===== config.mk =====
export PLATFORM = asap7
export DESIGN_NAME = latch_bank_ctrl
export DESIGN_NICKNAME = d
export VERILOG_FILES = /design/src/rtl/latch_bank_ctrl.sv
export SDC_FILE = /design/constraint.sdc
export NUM_CORES = 1
export LEC_CHECK = 0
export ABC_AREA = 1
export BUFFER_PORTS_ARGS = -buffer_cell BUFx2_ASAP7_75t_R
export CAP_MARGIN = 20
export CELL_PAD_IN_SITES_DETAIL_PLACEMENT = 1
export CELL_PAD_IN_SITES_GLOBAL_PLACEMENT = 1
export CORE_ASPECT_RATIO = 2
export CORE_UTILIZATION = 44
export CORNER = TC
export DETAILED_ROUTE_END_ITERATION = 7
export GPL_ROUTABILITY_DRIVEN = 0
export MAX_ROUTING_LAYER = M5
export PLACE_DENSITY_LB_ADDON = 0.1
export SETUP_SLACK_MARGIN = 15.0
export SYNTH_ARGS = -nofsm -noshare
export SYNTH_HDL_FRONTEND = slang
export SYNTH_SLANG_ARGS = --single-unit

===== constraint.sdc =====
# times in ps, capacitances in fF
create_clock -name clk -period 290 [get_ports clk]
set_input_delay 0 -clock clk [delete_from_list [all_inputs] [get_ports clk]]
set_output_delay 0 -clock clk [all_outputs]
set_load 3 [all_outputs]

===== src/rtl/latch_bank_ctrl.sv =====
// latch_bank_ctrl
//   Write controller for a bank of level-sensitive D latches. Two requesters
//   compete for the bank. Each write runs as SETUP, OPEN and HOLD phases:
//   lat_d settles one cycle before the selected enable rises and stays put
//   one cycle after it falls, so no latch ever sees a d/en race.
//
// Parameters
//   WIDTH        data bits per latch entry
//   DEPTH        number of latch entries (one enable each)
//   ADDR_W       address width, 2**ADDR_W >= DEPTH
//   OPEN_CYCLES  cycles the enable stays high, 1..15
//
// Ports
//   clk, rst               clock, asynchronous active-high reset
//   req0/addr0/data0/ack0  requester 0 handshake (req held until ack)
//   req1/addr1/data1/ack1  requester 1 handshake
//   err                    pulses with ack when the granted address >= DEPTH
//   lat_d                  shared data bus to every latch d input
//   lat_en                 one-hot-or-zero enables to the latch en inputs
//   busy                   high whenever the FSM is outside IDLE
//
// Build option
//   LATCH_BANK_CTRL_RR_EN  defined: round-robin tie break (requester 0 wins
//                          the first tie after reset). Undefined: requester 0
//                          always wins ties.
module latch_bank_ctrl #(
  parameter int WIDTH       = 8,
  parameter int DEPTH       = 4,
  parameter int ADDR_W      = 2,
  parameter int OPEN_CYCLES = 1
) (
  input  logic              clk,
  input  logic              rst,
  input  logic              req0,
  input  logic [ADDR_W-1:0] addr0,
  input  logic [WIDTH-1:0]  data0,
  output logic              ack0,
  input  logic              req1,
  input  logic [ADDR_W-1:0] addr1,
  input  logic [WIDTH-1:0]  data1,
  output logic              ack1,
  output logic              err,
  output logic [WIDTH-1:0]  lat_d,
  output logic [DEPTH-1:0]  lat_en,
  output logic              busy
);

  typedef enum logic [1:0] {
    IDLE  = 2'd0,
    SETUP = 2'd1,
    OPEN  = 2'd2,
    HOLD  = 2'd3
  } state_t;

  localparam logic [3:0] OPEN_LOAD = 4'(OPEN_CYCLES - 1);

  // Decoded enable for an entry; out-of-range addresses decode to all zero,
  // which is what keeps invalid writes from touching any latch.
  function automatic logic [DEPTH-1:0] enable_decode(input logic [ADDR_W-1:0] a);
    logic [DEPTH-1:0] en;
    en = '0;
    for (int i = 0; i < DEPTH; i++) begin
      en[i] = (int'(a) == i);
    end
    return en;
  endfunction

  function automatic logic addr_in_range(input logic [ADDR_W-1:0] a);
    return (int'(a) < DEPTH);
  endfunction

  state_t            state_q, state_d;
  logic [3:0]        cnt_q, cnt_d;
  logic [ADDR_W-1:0] addr_q, addr_d;
  logic              gnt_q, gnt_d;
  logic              pick;
  logic [WIDTH-1:0]  lat_d_d;
  logic [DEPTH-1:0]  lat_en_d;
  logic              ack0_d, ack1_d, err_d, busy_d;

`ifdef LATCH_BANK_CTRL_RR_EN
  // Pointer holds the last granted requester; reset value 1 so that
  // requester 0 wins the first tie.
  logic ptr_q, ptr_d;

  always_comb begin
    pick = (req0 && req1) ? ~ptr_q : req1;
  end

  always_ff @(posedge clk or posedge rst) begin
    if (rst) begin
      ptr_q <= 1'b1;
    end else begin
      ptr_q <= ptr_d;
    end
  end
`else
  always_comb begin
    pick = ~req0;
  end
`endif

  always_comb begin
    state_d  = state_q;
    cnt_d    = cnt_q;
    addr_d   = addr_q;
    gnt_d    = gnt_q;
    lat_d_d  = lat_d;
    lat_en_d = '0;
    ack0_d   = 1'b0;
    ack1_d   = 1'b0;
    err_d    = 1'b0;
`ifdef LATCH_BANK_CTRL_RR_EN
    ptr_d    = ptr_q;
`endif
    case (state_q)
      IDLE: begin
        if (req0 || req1) begin
          gnt_d   = pick;
          addr_d  = pick ? addr1 : addr0;
          lat_d_d = pick ? data1 : data0;
          state_d = SETUP;
`ifdef LATCH_BANK_CTRL_RR_EN
          ptr_d   = pick;
`endif
        end
      end
      SETUP: begin
        state_d  = OPEN;
        cnt_d    = OPEN_LOAD;
        lat_en_d = enable_decode(addr_q);
      end
      OPEN: begin
        if (cnt_q == 4'd0) begin
          state_d = HOLD;
          ack0_d  = ~gnt_q;
          ack1_d  = gnt_q;
          err_d   = ~addr_in_range(addr_q);
        end else begin
          cnt_d    = cnt_q - 4'd1;
          lat_en_d = enable_decode(addr_q);
        end
      end
      HOLD: begin
        state_d = IDLE;
      end
      default: begin
        state_d = IDLE;
      end
    endcase
    busy_d = (state_d != IDLE);
  end

  // Registered (Moore) outputs: every output is the value for the state
  // being entered on this edge.
  always_ff @(posedge clk or posedge rst) begin
    if (rst) begin
      state_q <= IDLE;
      cnt_q   <= 4'd0;
      addr_q  <= '0;
      gnt_q   <= 1'b0;
      lat_d   <= '0;
      lat_en  <= '0;
      ack0    <= 1'b0;
      ack1    <= 1'b0;
      err     <= 1'b0;
      busy    <= 1'b0;
    end else begin
      state_q <= state_d;
      cnt_q   <= cnt_d;
      addr_q  <= addr_d;
      gnt_q   <= gnt_d;
      lat_d   <= lat_d_d;
      lat_en  <= lat_en_d;
      ack0    <= ack0_d;
      ack1    <= ack1_d;
      err     <= err_d;
      busy    <= busy_d;
    end
  end

endmodule


Word-level counts from Yosys, hierarchy flattened
Index checks and enable logic that the tools add are counted.
- input port bits: 24
- register bits: 24
- bitwise logic cells: 2
- mux-type cells: 13
- reductions and logical operators: 8
- eq/ne operators: 7
- $add $sub $neg: 1
- operator list (operator ; number):
    $pmux 4 s2 ; 2
    $eq 2x2->1 const B ; 4
    $mux 4 ; 2
    $mux 8 ; 1
    $pmux 2 s4 ; 1
    $mux 2 ; 3
    $eq 2x1->1 const B ; 2
    $logic_not 2->1 ; 2
    $logic_not 4->1 ; 1
    $mux 1 ; 4
    $reduce_and 2->1 ; 2
    $reduce_bool 2->1 ; 2
    $sub 4x1->4 const B ; 1
    $ne 2x2->1 const B ; 1
    $not 1->1 ; 2
    $logic_or 1x1->1 ; 1

Longest topological paths before layout
Gate-level depths: netlist of the first run.
- word-level depth: 4
- mapped depth: 5
- mapped depth without buffers: 5

Worst setup path after synthesis of the first run
No wires, ideal clock.
- path type: flip-flop to flip-flop
- start: register state_q[0]
- end: register lat_d[0]
- period minus slack after synthesis: 202.2 ps
- cell stages (with the launch flop): 6
- path buffers: 1
- arrival: 178.1 ps
- setup slack: 87.8 ps
- cell sequence: DFFASRHQNx1 > AND2x4 > OAI21x1 > BUFx12f > NAND2x2 > OAI21x1
- cells in the longest elaborated chain, start to end: 2
- ends and longest elaborated chain (what ; line ; text):
    start, declared ; 72 ; state_t state_q, state_d;
    start signal, assigned ; 169 ; state_q <= state_d;
    $logic_not 2->1 ; 116 ; case (state_q)
    $reduce_and 2->1 (no source line) ; n/a ;
    end signal, assigned ; 173 ; lat_d <= lat_d_d;
    end, declared ; 43 ; output logic [WIDTH-1:0] lat_d,
No other way between the ends.
A chain may end at the register's enable or synchronous reset.

Worst setup path after layout of the first run
- start: register state_q[0]
- end: register addr_q[1]
- cells in the longest elaborated chain, start to end: 2
- ends and longest elaborated chain (what ; line ; text):
    $logic_not 2->1 ; 116 ;
    $reduce_and 2->1 (no source line) ; n/a ;
    end signal, assigned ; 171 ; addr_q <= addr_d;
    end, declared ; 74 ; logic [ADDR_W-1:0] addr_q, addr_d;
No other way between the ends.

==> flow_summary.json, run 1 <==
{
  "syn-cell-area_sq_um": 19.5,
  "drc": 0,
  "grt_pass1_wl_um": 758,
  "status": "complete, no violations",
  "layout_common_cells": "83 x BUFx2, 33 x INVx1, 24 x DFFASRHQNx1, 24 x TIEHIx1, 15 x NOR2x1",
  "grt_overflow": 0,
  "drive_gt1_frac": 0.435,
  "n_antenna_cell": 0,
  "grt.total_usage": 0.103,
  "whs_endpoint": "lat_d[4]$_DFFE_PP0P_",
  "cap_violations": 0,
  "synth_simple_gate_area_frac": 0.237,
  "min_period_ps": 253,
  "first_iter_violations": 17,
  "max_slew.worst_pin.slew_ps": 204,
  "synthAdderAreaFrac": 0,
  "cts_tree": "done",
  "final_nets": 272,
  "grt_pass1_vias": 1673,
  "cts.clk_slew.worst_paths_ps": 39,
  "coreArea_sq_um": 42.6,
  "max_clock_freq_mhz": 3950,
  "layout_commonest_cell": "BUFx2",
  "worst_setup_path_start_kind": "flop",
  "yosysUniqueCellTypes": 21,
  "yosys_warnings": 1,
  "finalSetupTns_ps": 0,
  "dp_slack_ps": 62.5,
  "avgRoutedWirePerCell_um": 1.48,
  "fp.dieH_um": 11.4,
  "worst-path-max-fanout": 21,
  "hold_violations": 0,
  "arrival_ps": 287,
  "r2r_slack_ps": 37,
  "finClkSkew_ps": 4.08,
  "firstDrtPassIters": 2,
  "r2r_start": "state_q[0]$_DFF_PP0_",
  "cts_buffers": 3,
  "setup_viol": 0,
  "antenna_left": 0,
  "power.density_nw_per_um2": 17700,
  "maxSlewHeadroom": 0.363,
  "drv_slew": 0,
  "dieArea_sq_um": 76.7,
  "finalWorstSetupSlack_ps": 36.7,
  "p_leak_nw": 18.4,
  "vias_per_cell": 4.87,
  "grt_max_degree": 25,
  "cts_max_level": 1,
  "vias": 1530,
  "dp_hpwl_um": 299,
  "seq_area_frac_synth": 0.466,
  "cts_buffer_depth": 2,
  "min_from": "data1[4]",
  "root_buffer": "BUFx2",
  "synthXorXnorAreaFrac": 0.0246,
  "end_kind": "flop",
  "cts.sinks": 24,
  "fin_crit_sh": 0.873,
  "synth_cells": 144,
  "hp-class": "in2reg",
  "port_buffers": 38,
  "routed_wl_um": 464,
  "rsz0062_at_grt": "false",
  "postCtsSetupBuffers": 0,
  "yosys_register_bits": 24,
  "dieWidth_um": 6.71,
  "whs_path_depth": 6,
  "ir_drop_uv": 5600,
  "core.rowCount": 34,
  "insertion_delay_ps": 48,
  "crit_type": "reg2reg",
  "timing.rr.end": "addr_q[1]$_DFFE_PP0P_",
  "reg2reg_depth": 6,
  "synth_comb_area_leader": "simple AND/OR/NAND/NOR gates",
  "syn_to_final_growth_pct": 43.8,
  "synth-compound-area-share": 0.157,
  "io_pins": 40,
  "cp.required_ps": 323,
  "avgSynthCellArea_sq_um": 0.136,
  "start_util": 0.458
}
==> final cells by class <==
| class | count | area [sq um] |
|---|---|---|
| Sequential cell | 24 | 9.10 |
| Multi-Input combinational cell | 78 | 8.16 |
| Tie cell | 25 | 1.09 |
| Tap cell | 68 | 1.98 |
| Inverter | 35 | 1.56 |
| Timing Repair Buffer | 81 | 5.98 |
| Clock buffer | 3 | 0.219 |
| Fill cell | 374 | 14.5 |
==> report_power, final <==
group / total, mW / switching (mW) / internal, mW
sequential: 0.167 / 0.0249 / 0.142
combinational: 0.291 / 0.167 / 0.124
clock: 0.0388 / 0.0279 / 0.0109
total: 0.497 / 0.220 / 0.277
==> worst max-delay path: stages, from the launching register on <==
cell and delay, ps:
DFFASRHQNx1 89, AND2x4 34, OAI21x1 13, BUFx6f 43
NAND2x2 16, OAI21x1 10, BUFx2 23
==> flip-flops by register name, indices dropped and copies added, names as in the netlist <==
name and flops:
ack1 1, lat_d 8, addr_q 2, busy 1, lat_en 4, cnt_q 4
state_q 2, gnt_q 1, ack0 1
==> routing by layer <==
layer,up-vias,share of wire,GRT usage,routed length [um]
M1,603,-,-,-
M2,836,0.30,0.132,139
M3,64,0.60,0.193,279
M4,27,0.052,0.0239,24
M5,0,0.043,0.0236,20
M6,0,0,-,0
M7,-,0,-,0
==> worst max path at each step <==
stage	from	end	depth (start not counted)
2_1_floorplan	state_q[0]$_DFF_PP0_	lat_d[0]$_DFFE_PP0P_	5
3_3_place_gp	state_q[0]$_DFF_PP0_	lat_d[5]$_DFFE_PP0P_	5
5_1_grt	state_q[0]$_DFF_PP0_	addr_q[1]$_DFFE_PP0P_	6
6_report	state_q[0]$_DFF_PP0_	addr_q[1]$_DFFE_PP0P_	6
4_1_cts	state_q[0]$_DFF_PP0_	addr_q[1]$_DFFE_PP0P_	6
3_5_place_dp	state_q[0]$_DFF_PP0_	lat_d[4]$_DFFE_PP0P_	5
==> cells in the mapped netlist <==
| cell | instances | area [sq um] |
|---|---|---|
| INVx1 | 33 | 1.44 |
| DFFASRHQNx1 | 24 | 9.10 |
| NOR2x1 | 15 | 1.31 |
| OAI21x1 | 13 | 1.52 |
| AO21x1 | 11 | 0.962 |
| AND2x2 | 8 | 0.700 |
| NAND2x1 | 8 | 0.700 |
| NAND2x2 | 8 | 1.17 |
| AOI21x1 | 5 | 0.583 |
| AND3x1 | 4 | 0.350 |
| BUFx2 | 3 | 0.219 |
| INVx2 | 2 | 0.117 |
| XNOR2x2 | 2 | 0.321 |
| AND2x4 | 1 | 0.146 |
| BUFx12f | 1 | 0.262 |
| BUFx6f | 1 | 0.146 |
| NAND3x1 | 1 | 0.160 |
| OR2x2 | 1 | 0.0875 |
| TIEHIx1 | 1 | 0.0437 |
| TIELOx1 | 1 | 0.0437 |
| XOR2x2 | 1 | 0.160 |
==> logic make-up (layout without fill, tap and decap cells) <==
kind of cell    after synthesis  after routing
compound gates               29             29
xor+xnor                      3              3
buf+inv                      40            119
flops                        24             24
other cells                   2             25
simple gates                 46             46
==> through the flow <==
step | std cells | utilization | total power, mW | hold slack [ps] | instance area (sq um)
after floorplan | 167 | - | 0.373 | 19.2 | 20.5
after global placement | 269 | 0.582 | 0.413 | 33.9 | 24.8
after detailed placement | 269 | 0.582 | 0.421 | 35.2 | 24.8
after CTS | 314 | 0.659 | 0.492 | 8.92 | 28.1
after global routing | 314 | 0.659 | 0.516 | 11.7 | 28.1
final | 314 | 0.659 | 0.497 | 10.5 | 28.1
==> timing repair <==
item | CTS | global route
resized for setup | 0 | 0
hold buffers | 42 | 0
hold endpoints to repair | 18 | 0
Note: power is estimated with default switching activity, not from simulation.
==> run 2, diff against run 1 <==
--- a/config.mk
+++ b/config.mk
@@ -8,15 +8,13 @@
 export ABC_AREA = 1
 export BUFFER_PORTS_ARGS = -buffer_cell BUFx2_ASAP7_75t_R
 export CAP_MARGIN = 20
-export CELL_PAD_IN_SITES_DETAIL_PLACEMENT = 1
-export CELL_PAD_IN_SITES_GLOBAL_PLACEMENT = 1
 export CORE_ASPECT_RATIO = 2
-export CORE_UTILIZATION = 44
+export CORE_UTILIZATION = 49
 export CORNER = TC
 export DETAILED_ROUTE_END_ITERATION = 7
 export GPL_ROUTABILITY_DRIVEN = 0
 export MAX_ROUTING_LAYER = M5
-export PLACE_DENSITY_LB_ADDON = 0.1
+export PLACE_DENSITY = 0.76
 export SETUP_SLACK_MARGIN = 15.0
 export SYNTH_ARGS = -nofsm -noshare
 export SYNTH_HDL_FRONTEND = slang
==> run 2 against run 1 <==
  * Die area fell by 7.8%
  * Final cell count did not move
  * Critical path depth did not move
  * Fmax rose by 2.4%
  * Non-clock buffer count rose by 4
  * Combinational power barely moved
  * Total power rose by 0.29%
  * Via count fell by 2.9%
  * Worst setup slack improved by 5.8 ps
  * Count of clock-buffer cells in the layout did not move
==> flow_summary.json, run 2 (same netlist as run 1, synthesis figures left out) <==
{
  "vias_per_cell": 4.73,
  "finClkSkew_ps": 4.10,
  "max_slew.worst_pin.slew_ps": 200,
  "p_leak_nw": 19.0,
  "dp_cells": 268,
  "layout_common_cells": "84 x BUFx2, 33 x INVx1, 24 x DFFASRHQNx1, 24 x TIEHIx1, 15 x NOR2x1",
  "ctsResizeCount": 0,
  "finalSetupTns_ps": 0,
  "p_total_mw": 0.499,
  "grt_max_degree": 25,
  "first_iter_violations": 26,
  "maxSlewHeadroom": 0.374,
  "dieArea_sq_um": 70.6,
  "r2r_slack_ps": 43,
  "vias": 1486,
  "reg2reg_depth": 6,
  "fin_util": 0.742,
  "top_register": "lat_d",
  "setup_viol": 0,
  "grt_pass1_vias": 1566,
  "end_kind": "flop",
  "antenna_left": 0,
  "n_antenna_cell": 0,
  "max_stage_delay_ps": 89,
  "dp_hpwl_um": 267,
  "fp.dieH_um": 10.9,
  "rsz0062_at_grt": "false",
  "m3_length_um": 223,
  "grt.total_usage": 0.0896,
  "power.density_nw_per_um2": 17600,
  "cts.clk_slew.worst_paths_ps": 39,
  "hp-class": "in2reg",
  "syn_to_final_growth_pct": 45.2,
  "layout_commonest_cell": "BUFx2",
  "crit_type": "reg2reg",
  "cp.required_ps": 324,
  "dieWidth_um": 6.46,
  "final_nets": 276,
  "whs_ps": 9.42,
  "cp_slowest_cell": "DFFASRHQNx1",
  "wl_m2_um": 111,
  "cts_tree": "done",
  "port_buffers": 38,
  "root_buffer": "BUFx2",
  "r2r_start": "state_q[0]$_DFF_PP0_",
  "largest_reg_flops": 8,
  "arrival_ps": 281,
  "hold_violations": 0,
  "wl_m4_um": 19,
  "crit_family": "flip-flops",
  "drc": 0,
  "status": "complete, no violations",
  "insertion_delay_ps": 48,
  "start_util": 0.511,
  "finalNonFillerCells": 314,
  "fillers": 198,
  "ir_drop_uv": 4530,
  "path_buf_inv": 2,
  "cp_common_cell": "OAI21x1",
  "grt_overflow": 0,
  "crit_path_cell_trace": "AND2x4 > OAI21x1 > BUFx6f > NAND2x2 > OAI21x1 > BUFx2",
  "whs_path_depth": 6,
  "cts_buffer_depth": 2,
  "firstDrtPassIters": 4,
  "grt_pass1_wl_um": 634,
  "timing.rr.end": "lat_d[0]$_DFFE_PP0P_",
  "dp_slack_ps": 61.1,
  "cts_buffers": 3,
  "cts.sinks": 24,
  "worst-path-max-fanout": 8,
  "whs_endpoint": "addr_q[0]$_DFFE_PP0P_",
  "core.rowCount": 32,
  "drive_gt1_frac": 0.444,
  "routed_wl_um": 368,
  "reg.largest.list": "lat_d x8, cnt_q x4, lat_en x4",
  "coreArea_sq_um": 38.3,
  "min_from": "addr0[0]",
  "min_period_ps": 247,
  "final_area_sq_um": 28.4,
  "cts_max_level": 1,
  "worst_setup_path_start_kind": "flop",
  "placed_area_sq_um": 25.0,
  "max_clock_freq_mhz": 4040,
  "io_pins": 40,
  "finalWorstSetupSlack_ps": 42.6,
  "cap_violations": 0,
  "avgRoutedWirePerCell_um": 1.17,
  "drv_slew": 0,
  "fin_crit_sh": 0.853
}
run 2: cell types whose count changed in the layout (fill, tap and decap cells not counted):
cell,change
BUFx3,+2
BUFx2,+1
BUFx6f,+1
run 2: layer usage:
metal  part of all wire  vias to the layer above  GRT usage
M7                    0                        -          -
M6                    0                        0          -
M5                0.038                        0     0.0240
M4                0.052                       22     0.0178
M3                 0.61                       58      0.169
M2                 0.30                      795      0.116
M1                    -                      611          -
run 2: repair_timing:
action / 4_1_cts / 5_1_grt
hold endpoints to repair: 35 / 0
hold buffers: 43 / 0
setup buffers: 0 / 0
run 2: layout make-up:
class,count,area [sq um],share of cell area
Timing Repair Buffer,85,6.37,0.225
Inverter,35,1.56,0.0550
Multi-Input combinational cell,78,8.16,0.288
Tap cell,64,1.87,0.0658
Clock buffer,3,0.219,0.00771
Sequential cell,24,9.10,0.321
Tie cell,25,1.09,0.0385
run 2: worst min-delay path, cell delays in order:
cell and delay, ps:
BUFx2 15, INVx1 6, AO21x1 16, BUFx2 17, OAI21x1 8, BUFx2 17
run 2: worst max path at each step:
stage	slack, ps	cells past startpoint	endpoint	start
after detailed placement	61	5	lat_d[2]$_DFFE_PP0P_	state_q[0]$_DFF_PP0_
after CTS	44	6	lat_d[2]$_DFFE_PP0P_	state_q[0]$_DFF_PP0_
after global placement	65	5	lat_d[2]$_DFFE_PP0P_	state_q[0]$_DFF_PP0_
after floorplan	88	5	lat_d[0]$_DFFE_PP0P_	state_q[0]$_DFF_PP0_
final	43	6	lat_d[0]$_DFFE_PP0P_	state_q[0]$_DFF_PP0_
after global routing	35	6	lat_d[0]$_DFFE_PP0P_	state_q[0]$_DFF_PP0_
run 2: power by group:
group / internal (mW) / switching [mW]
clock: 0.0109 / 0.0281
sequential: 0.142 / 0.0239
combinational: 0.132 / 0.162
total: 0.285 / 0.214
==> run 3, diff against run 2 <==
--- a/config.mk
+++ b/config.mk
@@ -8,13 +8,15 @@
 export ABC_AREA = 1
 export BUFFER_PORTS_ARGS = -buffer_cell BUFx2_ASAP7_75t_R
 export CAP_MARGIN = 20
+export CELL_PAD_IN_SITES_DETAIL_PLACEMENT = 0
+export CELL_PAD_IN_SITES_GLOBAL_PLACEMENT = 2
 export CORE_ASPECT_RATIO = 2
-export CORE_UTILIZATION = 49
+export CORE_UTILIZATION = 36
 export CORNER = TC
 export DETAILED_ROUTE_END_ITERATION = 7
 export GPL_ROUTABILITY_DRIVEN = 0
 export MAX_ROUTING_LAYER = M5
-export PLACE_DENSITY = 0.76
+export PLACE_DENSITY_LB_ADDON = 0.1
 export SETUP_SLACK_MARGIN = 15.0
 export SYNTH_ARGS = -nofsm -noshare
 export SYNTH_HDL_FRONTEND = slang
==> run 3 against run 2 <==
  * Register-to-register slack gained 13 ps
  * Combinational power shrank 2%
  * Worst setup slack gained 13 ps
  * Routed wire length shrank 13%
  * Global-route usage shrank 2.5 points
  * Flip-flop and latch count is the same
  * Design area grew 1.9%
  * Total power grew 1.0%
  * Clock skew is essentially flat
  * Critical path depth is the same
==> flow_summary.json, run 3 (same netlist as run 1, synthesis figures left out) <==
{
  "grt_pass1_vias": 1475,
  "cts_buffer_depth": 2,
  "ctsHoldBuffers": 46,
  "grt.total_usage": 0.0646,
  "hp-class": "in2reg",
  "dp_hpwl_um": 247,
  "firstDrtPassIters": 2,
  "worst_setup_path_start_kind": "flop",
  "wl_m4_um": 26,
  "finalSetupTns_ps": 0,
  "p_total_mw": 0.504,
  "wl_m2_um": 116,
  "dieArea_sq_um": 89.5,
  "min_period_ps": 235,
  "grt_pass1_wl_um": 579,
  "dp_slack_ps": 61.1,
  "cts.clk_slew.worst_paths_ps": 40,
  "dieWidth_um": 7.21,
  "cp_common_cell": "OAI21x1",
  "status": "complete, no violations",
  "max_clock_freq_mhz": 4260,
  "r2r_start": "state_q[0]$_DFF_PP0_",
  "layout_common_cells": "87 x BUFx2, 33 x INVx1, 24 x DFFASRHQNx1, 24 x TIEHIx1, 15 x NOR2x1",
  "coreArea_sq_um": 52.6,
  "fillers": 319,
  "crit_type": "reg2reg",
  "ir_drop_uv": 6210,
  "cts_max_level": 1,
  "placed_area_sq_um": 25.2,
  "drv_slew": 0,
  "maxSlewHeadroom": 0.370,
  "postCtsSetupBuffers": 0,
  "reg2reg_depth": 6,
  "core.rowCount": 38,
  "avgRoutedWirePerCell_um": 0.976,
  "layout_commonest_cell": "BUFx2",
  "vias": 1428,
  "max_stage_delay_ps": 89,
  "power.density_nw_per_um2": 17400,
  "finalNonFillerCells": 329,
  "top_register": "lat_d",
  "hold_violations": 0,
  "path_buf_inv": 2,
  "whs_ps": 7.50,
  "cp_slowest_cell": "DFFASRHQNx1",
  "final_nets": 278,
  "drc": 0,
  "cts.sinks": 24,
  "antenna_left": 0,
  "n_antenna_cell": 0,
  "p_leak_nw": 19.0,
  "m3_length_um": 159,
  "drive_gt1_frac": 0.451,
  "whs_endpoint": "lat_d[5]$_DFFE_PP0P_",
  "arrival_ps": 269,
  "r2r_slack_ps": 55,
  "largest_reg_flops": 8,
  "port_buffers": 38,
  "max_slew.worst_pin.slew_ps": 202,
  "grt_max_degree": 25,
  "end_kind": "flop",
  "timing.rr.end": "lat_d[4]$_DFFE_PP0P_",
  "start_util": 0.371,
  "worst-path-max-fanout": 10,
  "cts_buffers": 3,
  "finalWorstSetupSlack_ps": 55.4,
  "routed_wl_um": 321,
  "ctsResizeCount": 0,
  "dp_cells": 279,
  "cap_violations": 0,
  "insertion_delay_ps": 49,
  "root_buffer": "BUFx2",
  "final_area_sq_um": 28.9,
  "fin_crit_sh": 0.809,
  "min_from": "data0[5]",
  "setup_viol": 0,
  "crit_family": "flip-flops",
  "cp.required_ps": 325,
  "grt_overflow": 0,
  "first_iter_violations": 17,
  "whs_path_depth": 6,
  "fp.dieH_um": 12.4,
  "io_pins": 40,
  "cts_tree": "done",
  "rsz0062_at_grt": "false",
  "finClkSkew_ps": 4.09,
  "syn_to_final_growth_pct": 48.0,
  "crit_path_cell_trace": "AND2x4 > OAI21x1 > BUFx3 > NAND2x1 > OAI21x1 > BUFx2",
  "fin_util": 0.549,
  "vias_per_cell": 4.34,
  "reg.largest.list": "lat_d x8, cnt_q x4, lat_en x4"
}
[run 3: cell types whose count changed in the layout (fill, tap and decap cells not counted), sizes merged]
| cell | before | now |
|---|---|---|
| BUF | 88 | 91 |
[run 3: routing by layer]
| layer | share of wire | global-route usage |
|---|---|---|
| M7 | 0 | - |
| M6 | 0 | - |
| M5 | 0.059 | 0.0222 |
| M4 | 0.081 | 0.0200 |
| M3 | 0.50 | 0.105 |
| M2 | 0.36 | 0.0945 |
[run 3: cell type report]
cell class / instances / area (sq um) / share of cell area
Clock buffer: 4 / 0.394 / 0.0136
Inverter: 35 / 1.56 / 0.0540
Multi-Input combinational cell: 78 / 8.16 / 0.282
Sequential cell: 24 / 9.10 / 0.315
Tap cell: 76 / 2.22 / 0.0767
Tie cell: 25 / 1.09 / 0.0378
Timing Repair Buffer: 87 / 6.39 / 0.221
[run 3: where the power goes]
group	switching, mW	total [mW]	internal (mW)
combinational	0.159	0.287	0.129
sequential	0.0233	0.165	0.142
clock	0.0289	0.0512	0.0223
total	0.211	0.504	0.293
[run 3: worst max-delay path by stage]
stage / from / endpoint / slack (ps) / cells past startpoint
after global routing: state_q[0]$_DFF_PP0_ / lat_d[4]$_DFFE_PP0P_ / 49 / 6
after global placement: state_q[0]$_DFF_PP0_ / lat_d[4]$_DFFE_PP0P_ / 64 / 5
final: state_q[0]$_DFF_PP0_ / lat_d[4]$_DFFE_PP0P_ / 55 / 6
after detailed placement: state_q[0]$_DFF_PP0_ / lat_d[1]$_DFFE_PP0P_ / 61 / 5
after CTS: state_q[0]$_DFF_PP0_ / lat_d[1]$_DFFE_PP0P_ / 55 / 6
after floorplan: state_q[0]$_DFF_PP0_ / lat_d[0]$_DFFE_PP0P_ / 88 / 5
[run 3: tightest hold or removal path: cells and delay by family]
family,cells,cell delay [ps]
AOI/OAI and AO/OA,2,24
buffers and inverters,4,55
